--- src/rtl/hazard_fwd_ctrl.sv ---
`default_nettype none
// ============================================================================
// Module      : hazard_fwd_ctrl
// Description : Forwarding and hazard controller for the 5-stage 16-bit
//               pipeline. It tracks shadow destination tags for EX and MEM,
//               drives the operand-A/B forwarding mux selects, and raises
//               stall/bubble for load-use hazards. It also holds EX while the
//               multicycle multiplier runs.
// Revision    : 1.0 - initial release
// ============================================================================
module hazard_fwd_ctrl #(
    parameter int REG_W   = 4,
    parameter int MUL_LAT = 4,
    parameter int CNT_W   = 16
) (
    input  logic             clk,
    input  logic             rst_n,
    input  logic             id_valid,
    input  logic [REG_W-1:0] id_rs1,
    input  logic [REG_W-1:0] id_rs2,
    input  logic             id_rs1_used,
    input  logic             id_rs2_used,
    input  logic [REG_W-1:0] id_rd,
    input  logic             id_we,
    input  logic             id_is_load,
    input  logic             id_is_mul,
    input  logic             flush,
    output logic             stall,
    output logic             bubble,
    output logic             ex_hold,
    output logic             mul_start,
    output logic [1:0]       fwd_a_sel,
    output logic [1:0]       fwd_b_sel,
    output logic [CNT_W-1:0] stall_count
);

    // The busy counter only has to hold MUL_LAT-1; keep at least one bit so
    // the design still elaborates when MUL_LAT is 1.
    localparam int c_CNT_BITS = (MUL_LAT > 1) ? $clog2(MUL_LAT) : 1;
    localparam logic [c_CNT_BITS-1:0] c_MUL_INIT = c_CNT_BITS'(MUL_LAT - 1);
    localparam logic [c_CNT_BITS-1:0] c_CNT_ONE  = c_CNT_BITS'(1);
    localparam logic                  c_MUL_MULTI = (MUL_LAT > 1);

    localparam logic [1:0] c_SEL_RF  = 2'b00;
    localparam logic [1:0] c_SEL_EX  = 2'b10;
    localparam logic [1:0] c_SEL_MEM = 2'b01;

    typedef enum logic [0:0] {
        ST_RUN      = 1'b0,
        ST_MUL_BUSY = 1'b1
    } state_t;

    state_t                r_state;
    state_t                w_state_nxt;
    logic [c_CNT_BITS-1:0] r_mul_cnt;
    logic [c_CNT_BITS-1:0] w_mul_cnt_nxt;

    // Shadow tags of the instructions currently in EX and MEM.
    logic             r_ex_valid;
    logic [REG_W-1:0] r_ex_rd;
    logic             r_ex_we;
    logic             r_ex_load;
    logic             r_mem_valid;
    logic [REG_W-1:0] r_mem_rd;
    logic             r_mem_we;

    logic [1:0]       r_fwd_a;
    logic [1:0]       r_fwd_b;
    logic             r_mul_start;
    logic [CNT_W-1:0] r_stall_cnt;

    logic w_rs1_ex;
    logic w_rs2_ex;
    logic w_rs1_mem;
    logic w_rs2_mem;
    logic w_lu;
    logic w_issue;
    logic [1:0] w_sel_a;
    logic [1:0] w_sel_b;

    // Source/destination tag matches; register 0 is hardwired zero and
    // therefore never forwards or causes a stall.
    always_comb begin
        w_rs1_ex  = r_ex_valid & r_ex_we & (r_ex_rd == id_rs1)
                    & (id_rs1 != '0) & id_rs1_used;
        w_rs2_ex  = r_ex_valid & r_ex_we & (r_ex_rd == id_rs2)
                    & (id_rs2 != '0) & id_rs2_used;
        w_rs1_mem = r_mem_valid & r_mem_we & (r_mem_rd == id_rs1)
                    & (id_rs1 != '0) & id_rs1_used;
        w_rs2_mem = r_mem_valid & r_mem_we & (r_mem_rd == id_rs2)
                    & (id_rs2 != '0) & id_rs2_used;
        w_lu      = id_valid & r_ex_load & (w_rs1_ex | w_rs2_ex);
    end

    // State register of the multiply sequencer.
    always_ff @(posedge clk or negedge rst_n) begin
        if (!rst_n) begin
            r_state   <= ST_RUN;
            r_mul_cnt <= '0;
        end else begin
            r_state   <= w_state_nxt;
            r_mul_cnt <= w_mul_cnt_nxt;
        end
    end

    // Next-state logic plus the combinational pipeline-control outputs.
    always_comb begin
        w_state_nxt   = r_state;
        w_mul_cnt_nxt = r_mul_cnt;
        stall         = 1'b0;
        bubble        = 1'b0;
        ex_hold       = 1'b0;
        w_issue       = 1'b0;
        case (r_state)
            ST_RUN: begin
                // A taken branch kills the ID instruction, so any load-use
                // hazard it carried no longer matters.
                if (flush) begin
                    bubble = 1'b1;
                end else if (w_lu) begin
                    stall  = 1'b1;
                    bubble = 1'b1;
                end
                w_issue = id_valid & ~flush & ~w_lu;
                if (w_issue && id_is_mul && c_MUL_MULTI) begin
                    w_state_nxt   = ST_MUL_BUSY;
                    w_mul_cnt_nxt = c_MUL_INIT;
                end
            end
            ST_MUL_BUSY: begin
                // EX is occupied by the multiply and cannot resolve a
                // branch, so flush is deliberately ignored here.
                stall         = 1'b1;
                ex_hold       = 1'b1;
                w_mul_cnt_nxt = r_mul_cnt - c_CNT_ONE;
                if (r_mul_cnt == c_CNT_ONE) begin
                    w_state_nxt = ST_RUN;
                end
            end
            default: begin
                w_state_nxt   = ST_RUN;
                w_mul_cnt_nxt = '0;
            end
        endcase
    end

    // Forwarding selects for the instruction issuing this cycle; EX wins
    // over MEM because it holds the younger result.
    always_comb begin
        w_sel_a = c_SEL_RF;
        w_sel_b = c_SEL_RF;
        if (w_issue) begin
            if (w_rs1_ex) begin
                w_sel_a = c_SEL_EX;
            end else if (w_rs1_mem) begin
                w_sel_a = c_SEL_MEM;
            end
            if (w_rs2_ex) begin
                w_sel_b = c_SEL_EX;
            end else if (w_rs2_mem) begin
                w_sel_b = c_SEL_MEM;
            end
        end
    end

    // Advance the EX/MEM tag pipeline; while the multiplier holds EX the
    // EX tag and selects freeze and MEM drains to empty.
    always_ff @(posedge clk or negedge rst_n) begin
        if (!rst_n) begin
            r_ex_valid  <= 1'b0;
            r_ex_rd     <= '0;
            r_ex_we     <= 1'b0;
            r_ex_load   <= 1'b0;
            r_mem_valid <= 1'b0;
            r_mem_rd    <= '0;
            r_mem_we    <= 1'b0;
            r_fwd_a     <= c_SEL_RF;
            r_fwd_b     <= c_SEL_RF;
            r_mul_start <= 1'b0;
        end else if (!ex_hold) begin
            r_mem_valid <= r_ex_valid;
            r_mem_rd    <= r_ex_rd;
            r_mem_we    <= r_ex_we;
            if (w_issue) begin
                r_ex_valid <= 1'b1;
                r_ex_rd    <= id_rd;
                r_ex_we    <= id_we;
                r_ex_load  <= id_is_load;
            end else begin
                r_ex_valid <= 1'b0;
                r_ex_rd    <= '0;
                r_ex_we    <= 1'b0;
                r_ex_load  <= 1'b0;
            end
            r_fwd_a     <= w_sel_a;
            r_fwd_b     <= w_sel_b;
            r_mul_start <= w_issue & id_is_mul;
        end else begin
            r_mem_valid <= 1'b0;
            r_mem_we    <= 1'b0;
            r_mul_start <= 1'b0;
        end
    end

    // Saturating count of stalled cycles for performance monitoring.
    always_ff @(posedge clk or negedge rst_n) begin
        if (!rst_n) begin
            r_stall_cnt <= '0;
        end else if (stall && (r_stall_cnt != {CNT_W{1'b1}})) begin
            r_stall_cnt <= r_stall_cnt + 1'b1;
        end
    end

    assign fwd_a_sel   = r_fwd_a;
    assign fwd_b_sel   = r_fwd_b;
    assign mul_start   = r_mul_start;
    assign stall_count = r_stall_cnt;

endmodule
`default_nettype wire
--- config.mk ---
export PLATFORM = ihp-sg13g2
export DESIGN_NAME = hazard_fwd_ctrl
export DESIGN_NICKNAME = d
export VERILOG_FILES = /design/src/rtl/hazard_fwd_ctrl.sv
export SDC_FILE = /design/constraint.sdc
export NUM_CORES = 1
export LEC_CHECK = 0
export BUFFER_PORTS_ARGS = -buffer_cell sg13g2_buf_2
export CAP_MARGIN = 20
export CORE_MARGIN = 20
export CORE_UTILIZATION = 25
export CTS_BUF_LIST = sg13g2_buf_4 sg13g2_buf_8
export CTS_CLUSTER_DIAMETER = 150
export DETAILED_ROUTE_END_ITERATION = 12
export PLACE_DENSITY = 0.5
export REMOVE_ABC_BUFFERS = 1
export SETUP_SLACK_MARGIN = 0.02
export SLEW_MARGIN = 5
export SYNTH_ARGS = -nofsm -noshare
export SYNTH_HDL_FRONTEND = slang
export SYNTH_SLANG_ARGS = --single-unit
--- constraint.sdc ---
create_clock -name clk -period 2.6 [get_ports clk]
set_input_delay 0.13 -clock clk [delete_from_list [all_inputs] [get_ports clk]]
set_output_delay 0.13 -clock clk [all_outputs]
set_load 0.01 [all_outputs]
Word-level counts from Yosys, hierarchy flattened
Cells that the tools add are included.
- add/subtract/negate cells: 2
- equality and inequality tests: 7
- bitwise gates (word level): 23
- reductions and logical operators: 4
- multiplexer cells: 25
- operators with widths (operator ; number):
    bitwise AND 1 bit ; 19
    adder 16 x 1 -> 16 bit (second input constant) ; 1
    == test 4 bit ; 4
    2-to-1 mux 1 bit ; 16
    != test 16 bit (second input constant) ; 1
    2-to-1 mux 2 bit ; 5
    nonzero test 4 bit ; 2
    2-to-1 mux 4 bit ; 1
    case mux 1 bit (2 select lines) ; 2
    case mux 2 bit (2 select lines) ; 1
    NOT 1 bit ; 3
    == test 2 x 1 -> 1 bit (second input constant) ; 1
    logical AND 1 bit ; 2
    != test 2 bit (second input constant) ; 1
    subtractor 2 x 1 -> 2 bit (second input constant) ; 1
    OR 1 bit ; 1
- output and inout port bits: 24
- bits of input ports: 21
- register bits: 37
- word-level logic and storage cells: 74

Longest topological paths before layout
Gate-level depths: netlist (run 1).
- depth after elaboration: 11
- mapped depth: 7
- gate-level depth less buffers: 6

Least setup slack after synthesis (run 1)
No wires, ideal clock.
- path type: reg2reg
- start point: register r_ex_rd[3]
- end point: register r_stall_cnt[3] (netlist: stall_count[3])
- stages on the path, launching flop included: 8
- arrival: 1.090 ns
- path slack: 1.387 ns
- data required time: 2.477 ns
- buffers on the path: 1
- path through: dfrbpq_1 xor2_1 nor4_2 a22oi_1 o21ai_1 buf_4 nand4_1 xnor2_1
- cells in the longest elaborated chain, start to end: 10
- elaborated cells on any way between the ends: 14
- classes of those cells: 2 x eq/ne; 3 x mux; 8 x bitwise; 1 x reduce/logical
- ends and longest elaborated chain (item ; line ; RTL):
    from (decl) ; 60 ; logic [REG_W-1:0] r_ex_rd;
    from (signal assigned) ; 186 ; r_ex_rd <= id_rd;
    == test 4 bit, on equally long branches ; 84, 86 ;
    bitwise AND 1 bit, on equally long branches ; 84, 86 ;
    bitwise AND 1 bit, on equally long branches (2 in series) ; 85, 87 ;
    OR 1 bit * ; 92 ; w_lu = id_valid & r_ex_load & (w_rs1_ex | w_rs2_ex);
    bitwise AND 1 bit * ; 92 ;
    2-to-1 mux 1 bit * ; 120 ; end else if (w_lu) begin
    2-to-1 mux 1 bit * ; 118 ; if (flush) begin
    case mux 1 bit (2 select lines) * ; 114 ; case (r_state)
    logical AND 1 bit * ; 209 ; end else if (stall && (r_stall_cnt != {CNT_W{1'b1}})) begin
    to (signal assigned) ; 210 ; r_stall_cnt <= r_stall_cnt + 1'b1;
    to (decl) ; 70 ; logic [CNT_W-1:0] r_stall_cnt;
Every way passes the cells marked *; elsewhere a longest branch is shown, timed or not.
A chain may end at the register's enable or synchronous reset.

Final worst setup path (run 1)
- start point: register r_ex_rd[0]
- end point: output stall
- cells in the longest elaborated chain, start to end: 9
- elaborated cells on any way between the ends: 13
- classes of those cells: 2 x eq/ne; 3 x mux; 8 x bitwise
- ends and longest elaborated chain (item ; line ; RTL):
    == test 4 bit, on equally long branches ; 84, 86 ;
    bitwise AND 1 bit, on equally long branches ; 84, 86 ;
    bitwise AND 1 bit, on equally long branches (2 in series) ; 85, 87 ;
    OR 1 bit * ; 92 ;
    bitwise AND 1 bit * ; 92 ;
    2-to-1 mux 1 bit * ; 120 ;
    2-to-1 mux 1 bit * ; 118 ;
    case mux 1 bit (2 select lines) * ; 114 ;
    to (decl) ; 28 ; output logic stall,
Marks and branches as above.

==> summary.txt, run 1 <==
num rows: 30
CTS resizes: 0
routed wl Metal3: 3350 µm
drt drc: 0
post-synthesis mux area share: 3.21%
DRT Metal2 WL: 3360 µm
Antenna Cells: 0
Routed Wire Length: 6720 µm
Max-Cap Viols: 0
Setup-failing EPs final: 0
area of placed instances: 3810 µm²
Initial DRT Pass Iterations: 4
Die Height: 156 µm
CTS Buf Count: 9
final hold slack: 0.0821 ns
initial drt markers: 51
simple logic cell fraction of the synthesized area: 21.2%
Comb power frac: 20.1%
main combinational cell family by area after synthesis: simple AND/OR/NAND/NOR gates
synthesized flop and latch total: 37
Routed Antenna Nets: 0
Synth Area per Inst: 18.4 µm²
Compound-Gate Fraction of Synth Area: 6.69%
RSZ-0062 raised after global routing: false
crit path time final: 1.61 ns
die width: 156 µm
Sink Count: 37
PnR Total Power: 1.58 mW
Max VDD drop: 2.86 mV
critical path endpoint category: primary output
Netlist Area Pre-Place: 3390 µm²
net switching power: 0.372 mW
Worst Skew: 0.00414 ns
vias per inst: 5.89
Well Taps: 0
Slew Limit Headroom: 85.9%
CP max FO: 7
vias in the first global route: 1563
top_reg_cell synth: dfrbpq_1
most frequent cell after synthesis: dfrbpq_1
Metal4 Wirelength: 13 µm
Final Non-Filler Cells: 245
CTS Buffer Depth: 2
antenna violations before repair: 0
Critical Path AT: 1.48 ns
Clk pwr share: 16.4%
fraction of power spent switching nets: 23.6%
Vias: 1443
Worst-Skew Late Latency: 0.22 ns
final hold vios: 0
max-fanout violation count: 0
hpwl dp: 5400 µm
post-route cell area: 3960 µm²
area grow syn2layout: 16.7%
worst slew pin tran: 0.353 ns
placer congestion estimate: 0.498
largest cells by area after synthesis: dfrbpq_1, xor2_1, nand2_1, xnor2_1, o21ai_1
cell count after placement: 233
die area: 24500 µm²
Tcrit/Tclk final: 61.9%
Worst Path Required: 2.47 ns
post-synthesis instance total: 184
TritonCTS clock tree: built
postcts setup bufs: 0
core area: 13200 µm²
top cells by count, synth: dfrbpq_1, nand2_1, xor2_1
FILL cells: 902
Yosys top cell area share: 53.5%
layout cell share with drive strength beyond 1: 23.7%
clock slew at reported path FFs: 0.04 ns
routed len/inst: 27.4 µm
outcome: completed
H-tree Lvls: 3
largest net degree at the start of global routing: 9
final slew viol count: 0
Yosys cell types: 27
All-Layer GR Usage: 3.95%
sequential power share: 63.5%
I/O Pins: 45
number of port buffers: 44
# hold bufs at CTS: 0
setup TNS: 0 ns
hold crit path type: in2reg
Worst Setup Path Type: reg2out
post-synth top area cell: dfrbpq_1
post-synthesis sequential area ratio: 53.5%
Initial Util: 25.7%
total internal power: 1.20 mW
yosys synthesis warning count: 1
CP startpoint kind: flop
Storage cell area: 1810 µm²
first-pass GRT wire length: 10400 µm
grt ovf: 0
xor-xnor portion of the synthesized cell area: 12.8%
area of the multi-input gates: 1490 µm²
LEAKAGE: 587 nW
net count reported at finish: 265
FMAX: 622 MHz
root buffer cell: buf_4
Pwr per Cell Area: 399 nW/µm²
-- path summary, 6_finish.rpt --
| check | to | start | slack (ns) | cells past startpoint |
|---|---|---|---|---|
| setup / recovery | stall | r_ex_rd[0]$_DFFE_PN0N_ | 0.99 | 5 |
| hold / removal | r_ex_rd[3]$_DFFE_PN0N_ | id_rd[3] | 0.08 | 3 |
| setup reg to reg | stall_count[3]$_DFFE_PN0P_ | r_ex_rd[0]$_DFFE_PN0N_ | 1.06 | 7 |
| hold reg to reg | r_mem_we$_DFF_PN0_ | r_ex_we$_DFFE_PN0N_ | 0.30 | 1 |
| max in group asynchronous | r_mem_rd[0]$_DFFE_PN0N_ | rst_n | 1.95 | 3 |
| min in group asynchronous | stall_count[12]$_DFFE_PN0P_ | rst_n | 0.16 | 1 |
-- cell families after synthesis --
logic type | count (synthesis)
mux | 6
compound gates | 23
buf+inv | 11
xor+xnor | 30
simple gates | 77
flops | 37
-- layer usage --
layer   vias up  global-route usage, %  part of all wire [%]
Metal1      791                      -                     -
Metal2      650                   8.64                    50
Metal3        2                   7.28                    50
Metal4        0                      0                  0.19
Metal5        -                      0                     0
-- cell type report --
| type | count | area share (%) |
|---|---|---|
| Inverter | 5 | 0.688 |
| Sequential cell | 37 | 45.8 |
| Clock inverter | 3 | 0.413 |
| Multi-Input combinational cell | 136 | 37.7 |
| Clock buffer | 9 | 3.30 |
| Timing Repair Buffer | 55 | 12.1 |
-- flip-flops by register name (all words and copies together), names as in the netlist, 2 cells and up --
register     cells
stall_count     16
r_ex_rd          4
r_mem_rd         4
fwd_a_sel        2
fwd_b_sel        2
r_mul_cnt        2
-- power groups by stage --
stage                     sequential [mW]  combinational, mW  clock [mW]
after floorplan                      1.02              0.165           0
after global placement               1.01              0.316           0
after detailed placement             1.01              0.323           0
after CTS                            1.00              0.323       0.270
after global routing                 1.01              0.353       0.290
final                                1.00              0.317       0.258
-- critical path: stages (launching register included) --
cell	delay [ns]
dfrbpq_1	0.22
xor2_1	0.12
nor3_1	0.17
a22oi_1	0.21
o21ai_1	0.35
buf_2	0.18
-- cell usage in the layout, fill, tap and decap left out --
master    Yosys  layout
a21o_1        4       4
a21oi_1       2       2
a22oi_1       2       2
and2_1        5       5
and4_1        2       2
buf_1         3      11
buf_2         1      44
buf_4         2       9
dfrbpq_1     37      37
inv_1         5       8
mux2_1        6       6
nand2_1      24      24
nand2b_1      2       2
nand3_1      10      10
nand3b_1      1       1
nand4_1       7       7
nor2_1        6       6
nor2_2        1       1
nor2b_1       4       4
nor3_1        7       7
nor3_2        1       1
nor4_1        4       4
nor4_2        2       2
o21ai_1      15      15
or3_2         1       1
xnor2_1      12      12
xor2_1       18      18
-- through the flow --
stage / setup WS [ns] / util (%)
5_1_grt: 0.857 / 30.0
4_1_cts: 0.968 / 30.0
3_3_place_gp: 1.13 / 28.9
3_5_place_dp: 1.09 / 28.9
6_report: 0.991 / 30.0
2_1_floorplan: 1.24 / -
Power figures use the tool's default switching activity.
==> run 2: changes to the inputs <==
ABC_AREA = 1   (was default)
PLACE_DENSITY = 0.49   (was 0.5)
clock period = 1.6 ns   (was 2.6 ns; I/O delays follow)
==> run 2 against run 1 <==
Critical path depth up 6. Combinational power up 130%. Count of clock-buffer cells in the layout unchanged. Global-route usage up 0.17 points. First-iteration DRC count up 75%. Cell area up 12%. Largest power group unchanged. Wire length up 14%.
==> summary.txt, run 2 <==
outcome: completed
RSZ-0062 raised after global routing: true
routed wl Metal3: 3260 µm
most frequent cell after synthesis: nand2_1
first-pass GRT wire length: 11800 µm
cell count after placement: 298
post-synthesis mux area share: 0%
layout cell share with drive strength beyond 1: 26.9%
top cells by count, synth: nand2_1, dfrbpq_1, inv_1
reg2reg end: stall_count[1]$_DFFE_PN0P_
Synth Area per Inst: 15.0 µm²
number of port buffers: 44
die width: 160 µm
r2r startpoint: stall_count[1]$_DFFE_PN0P_
CTS Buf Count: 9
critical path endpoint category: flop
WHS Endpoint: r_ex_rd[0]$_DFFE_PN0N_
worst hold path cell count: 3
CTS Buffer Depth: 2
vias in the first global route: 1850
most frequent cells in the layout: buf_2, nand2_1, inv_1, dfrbpq_1, buf_1
Setup-failing EPs final: 0
final hold vios: 0
Netlist Area Pre-Place: 3600 µm²
largest net degree at the start of global routing: 9
post-synth top area cell: dfrbpq_1
yosys synthesis warning count: 1
Well Taps: 0
Vias: 1738
Max-Cap Viols: 0
I/O Pins: 45
Yosys top cell area share: 50.3%
placer congestion estimate: 0.481
Pwr per Cell Area: 639 nW/µm²
R2R cell count: 11
Worst Skew: 0.00528 ns
FMAX: 648 MHz
post-synthesis instance total: 240
Routed Antenna Nets: 0
final slew viol count: 0
Metal4 Wirelength: 20 µm
max reg flops: 16
drt drc: 0
Tcrit/Tclk final: 96.5%
Worst Setup Path Type: reg2reg
antenna violations before repair: 0
Worst Path Required: 1.71 ns
synthesized flop and latch total: 37
CP startpoint kind: flop
grt ovf: 0
H-tree Lvls: 3
Initial Util: 25.7%
worst slew pin tran: 0.220 ns
main combinational cell family by area after synthesis: simple AND/OR/NAND/NOR gates
post-synthesis sequential area ratio: 50.3%
simple logic cell fraction of the synthesized area: 27.5%
CP max FO: 8
Compound-Gate Fraction of Synth Area: 6.80%
Critical Path AT: 1.65 ns
Die Height: 160 µm
hpwl dp: 5940 µm
Final Non-Filler Cells: 323
reg2reg setup slack: 0.06 ns
xor-xnor portion of the synthesized cell area: 8.46%
Sink Count: 37
top_reg_cell synth: dfrbpq_1
All-Layer GR Usage: 4.12%
max-fanout violation count: 0
DRT Metal2 WL: 4350 µm
Routed Wire Length: 7640 µm
Worst-Skew Late Latency: 0.22 ns
clock slew at reported path FFs: 0.04 ns
area grow syn2layout: 23.1%
die area: 25600 µm²
Worst Slack Setup Final: 0.0565 ns
hold crit path type: in2reg
largest cells by area after synthesis: dfrbpq_1, nand2_1, nand3_1, xor2_1, inv_1
initial drt markers: 89
Util after Layout: 31.7%
num rows: 31
Max VDD drop: 8.04 mV
Slew Limit Headroom: 91.2%
root buffer cell: buf_4
max layer used: Metal4
Yosys cell types: 19
LEAKAGE: 610 nW
most common cell after layout, fill and taps aside: buf_2
setup TNS: 0 ns
crit path time final: 1.54 ns
net count reported at finish: 343
Antenna Cells: 0
Post-Place Worst Slack: 0.0976 ns
TritonCTS clock tree: built
Hold Crit Start: id_rd[0]
Initial DRT Pass Iterations: 4
routed len/inst: 23.6 µm
core area: 14000 µm²
vias per inst: 5.38
-- run 2: cell types whose count changed after synthesis, moves of 5 or more --
| cell | change |
|---|---|
| xor2_1 | -6 |
| and2_1 | -5 |
| a21oi_1 | +8 |
| nand3_1 | +14 |
| nand2_1 | +29 |
| inv_1 | +26 |
| nor2_1 | +8 |
| mux2_1 | -6 |
-- run 2: routing by layer --
layer   up-vias  GRT usage [%]
Metal4        0              0
Metal2      768           10.6
Metal5        -              0
Metal3        8           6.39
Metal1      962              -
-- run 2: logic make-up after synthesis --
family / after synthesis
flops: 37
buf+inv: 38
xor+xnor: 21
compound gates: 27
simple gates: 117
-- run 2: what timing repair did --
item / in CTS / in global routing
hold endpoints to repair: 0 / 0
cloned: 0 / 0
setup buffers: 0 / 13
resized for setup: 1 / 27
hold buffers: 0 / 0
pin swaps: 0 / 6
endpoints found under the setup margin: 1 / 17
-- run 2: where the power goes --
part / total (mW) / switching, mW / internal, mW
registers: 1.66 / 0.124 / 1.54
logic: 0.735 / 0.408 / 0.328
clock network: 0.435 / 0.223 / 0.212
-- run 2: area by class of cell --
type	instances	area, µm²
timing repair buffer	78	704
inverter	31	169
clock buffer	9	131
fill	968	9570
sequential	37	1820
clock inverter	3	16.3
multi-input combinational	165	1590
-- run 2: stage by stage --
step	power, mW	area (µm²)	hold slack [ns]
finish	2.83	4430	0.0199
global route	3.00	4430	0.0108
CTS	2.76	4230	0.0100
detailed placement	2.32	4080	0.250
global placement	2.31	4080	0.249
floorplan	2.03	3520	0.177
-- run 2: worst max path at each step --
stage | start | endpoint | slack, ns | depth (start not counted)
floorplan | stall_count[0]$_DFFE_PN0P_ | stall_count[13]$_DFFE_PN0P_ | -0.34 | 10
global placement | r_ex_rd[3]$_DFFE_PN0N_ | stall_count[8]$_DFFE_PN0P_ | 0.15 | 10
detailed placement | stall_count[0]$_DFFE_PN0P_ | stall_count[13]$_DFFE_PN0P_ | 0.1 | 10
CTS | r_ex_rd[3]$_DFFE_PN0N_ | stall | 0.08 | 9
global route | stall_count[1]$_DFFE_PN0P_ | stall_count[1]$_DFFE_PN0P_ | -0.13 | 11
finish | stall_count[1]$_DFFE_PN0P_ | stall_count[1]$_DFFE_PN0P_ | 0.06 | 11
-- run 2: critical path, cell delays in order (launching register included) --
cell,delay (ns)
dfrbpq_2,0.20
nand2_2,0.07
nor3_2,0.09
nand4_1,0.19
nor3_2,0.15
nand3_1,0.14
nor3_2,0.10
nand3_1,0.16
nand2_2,0.12
buf_8,0.12
nand2_1,0.05
nand2_1,0.03
==> run 3: changes to the inputs <==
--- a/config.mk
+++ b/config.mk
@@ -9,5 +9,4 @@
 export BUFFER_PORTS_ARGS = -buffer_cell sg13g2_buf_2
 export CAP_MARGIN = 20
-export CORE_MARGIN = 20
 export CORE_UTILIZATION = 25
 export CTS_BUF_LIST = sg13g2_buf_4 sg13g2_buf_8
==> constraint.sdc (replaced) <==
create_clock -name clk -period 1.6 [get_ports clk]
set_input_delay 0.08 -clock clk [delete_from_list [all_inputs] [get_ports clk]]
set_output_delay 0.08 -clock clk [all_outputs]
set_load 0.05 [all_outputs]
==> run 3 against run 2 <==
Maximum frequency rose by 2.4%. Register-to-register slack better by 0.04 ns. Wire length is 5.9% lower. Total power is 4.3% higher. Cell area up 0.61%. Cell count is 1.5% higher. Global-route usage grew 0.11 points. Count of clock-buffer cells in the layout did not move. Hold slack got worse by 0.00069 ns. Critical path depth is the same. Critical path type unchanged.
==> summary.txt, run 3 (synthesized netlist as in run 2, its figures left out) <==
LEAKAGE: 608 nW
Worst-Skew Late Latency: 0.22 ns
final hold vios: 0
die width: 155 µm
Worst Path Required: 1.71 ns
first-pass GRT wire length: 11400 µm
antenna violations before repair: 0
Max-Cap Viols: 0
vias per inst: 5.27
final slew viol count: 0
Initial DRT Pass Iterations: 4
vias in the first global route: 1856
cell count after placement: 300
Setup-failing EPs final: 0
RSZ-0062 raised after global routing: true
core area: 14000 µm²
Final Non-Filler Cells: 328
Vias: 1730
Well Taps: 0
most frequent cells in the layout: nand2_1, buf_2, inv_1, dfrbpq_1, buf_1
I/O Pins: 45
Worst Skew: 0.00391 ns
num rows: 31
Initial Util: 25.7%
Worst Slack Setup Final: 0.0925 ns
Util after Layout: 31.9%
area of the multi-input gates: 1570 µm²
FILL cells: 965
layout cell share with drive strength beyond 1: 23.5%
root buffer cell: buf_4
FMAX: 663 MHz
hpwl dp: 5630 µm
worst slew pin tran: 0.243 ns
largest net degree at the start of global routing: 9
grt ovf: 0
crit path time final: 1.51 ns
Sink Count: 37
net count reported at finish: 348
most common cell after layout, fill and taps aside: nand2_1
CTS Buffer Depth: 2
max-fanout violation count: 0
routed len/inst: 21.9 µm
H-tree Lvls: 3
Routed Wire Length: 7190 µm
final hold slack: 0.0192 ns
max reg flops: 16
drt drc: 0
Tcrit/Tclk final: 94.2%
area of placed instances: 4100 µm²
Post-Place Worst Slack: 0.0817 ns
Antenna Cells: 0
routed wl Metal3: 3120 µm
placer congestion estimate: 0.484
Pwr per Cell Area: 662 nW/µm²
Max VDD drop: 17.5 mV
hold crit path type: in2reg
area grow syn2layout: 23.8%
Routed Antenna Nets: 0
outcome: completed
PnR Total Power: 2.95 mW
critical path endpoint category: flop
Die Height: 155 µm
TritonCTS clock tree: built
All-Layer GR Usage: 4.23%
setup TNS: 0 ns
Critical Path AT: 1.62 ns
Storage cell area: 1820 µm²
CTS Buf Count: 9
clock slew at reported path FFs: 0.04 ns
Worst Setup Path Type: reg2reg
DRT Metal2 WL: 4030 µm
CP max FO: 6
CP startpoint kind: flop
Metal4 Wirelength: 39 µm
reg2reg setup slack: 0.09 ns
initial drt markers: 73
die area: 24000 µm²
Slew Limit Headroom: 90.3%
number of port buffers: 44
post-route cell area: 4460 µm²
## run 3: cell types whose count changed in the layout (fill, tap and decap cells not counted), sizes merged
cell | before | now
buf | 87 | 92
## run 3: layer usage
layer   up-vias  global-route usage (%)  share of wire [%]
Metal5        -                       0                  0
Metal4        0                       0               0.54
Metal3        4                    6.76                 43
Metal2      758                    10.6                 56
Metal1      968                       -                  -
## run 3: final timing paths
| check | start | to | depth (start not counted) |
|---|---|---|---|
| worst max register to register | stall_count[0]$_DFFE_PN0P_ | stall_count[1]$_DFFE_PN0P_ | 11 |
| min in group asynchronous | rst_n | stall_count[0]$_DFFE_PN0P_ | 1 |
| worst min register to register | r_ex_load$_DFFE_PN0N_ | r_ex_load$_DFFE_PN0N_ | 2 |
| worst min-delay path | id_rd[1] | r_ex_rd[1]$_DFFE_PN0N_ | 3 |
| worst max-delay path | stall_count[0]$_DFFE_PN0P_ | stall_count[1]$_DFFE_PN0P_ | 11 |
| max in group asynchronous | rst_n | r_state$_DFF_PN0_ | 3 |
## run 3: area by class of cell
cell class / instances / share of cell area (%)
sequential: 37 / 40.8
clock buffer: 9 / 2.93
timing repair buffer: 83 / 16.9
inverter: 31 / 3.82
clock inverter: 3 / 0.366
multi-input combinational: 165 / 35.2
## run 3: critical path, cell delays in order (launching register included)
cell	delay (ns)
dfrbpq_2	0.20
nand2_2	0.06
nor3_2	0.10
nand4_1	0.17
nor3_2	0.15
nand3_1	0.14
nor3_2	0.12
nand3_1	0.14
buf_2	0.13
buf_4	0.10
nand3_1	0.04
nand2_1	0.05
## run 3: repair_timing
action                     in CTS  in global routing
hold buffers                    0                  0
resized for setup               2                 18
cloned                          0                  0
pin swaps                       0                 15
setup buffers                   1                 18
setup endpoints to repair       1                 16
## run 3: power by group
group / switching, mW / total, mW / internal (mW)
combinational: 0.533 / 0.879 / 0.346
clock: 0.209 / 0.421 / 0.211
sequential: 0.115 / 1.65 / 1.54
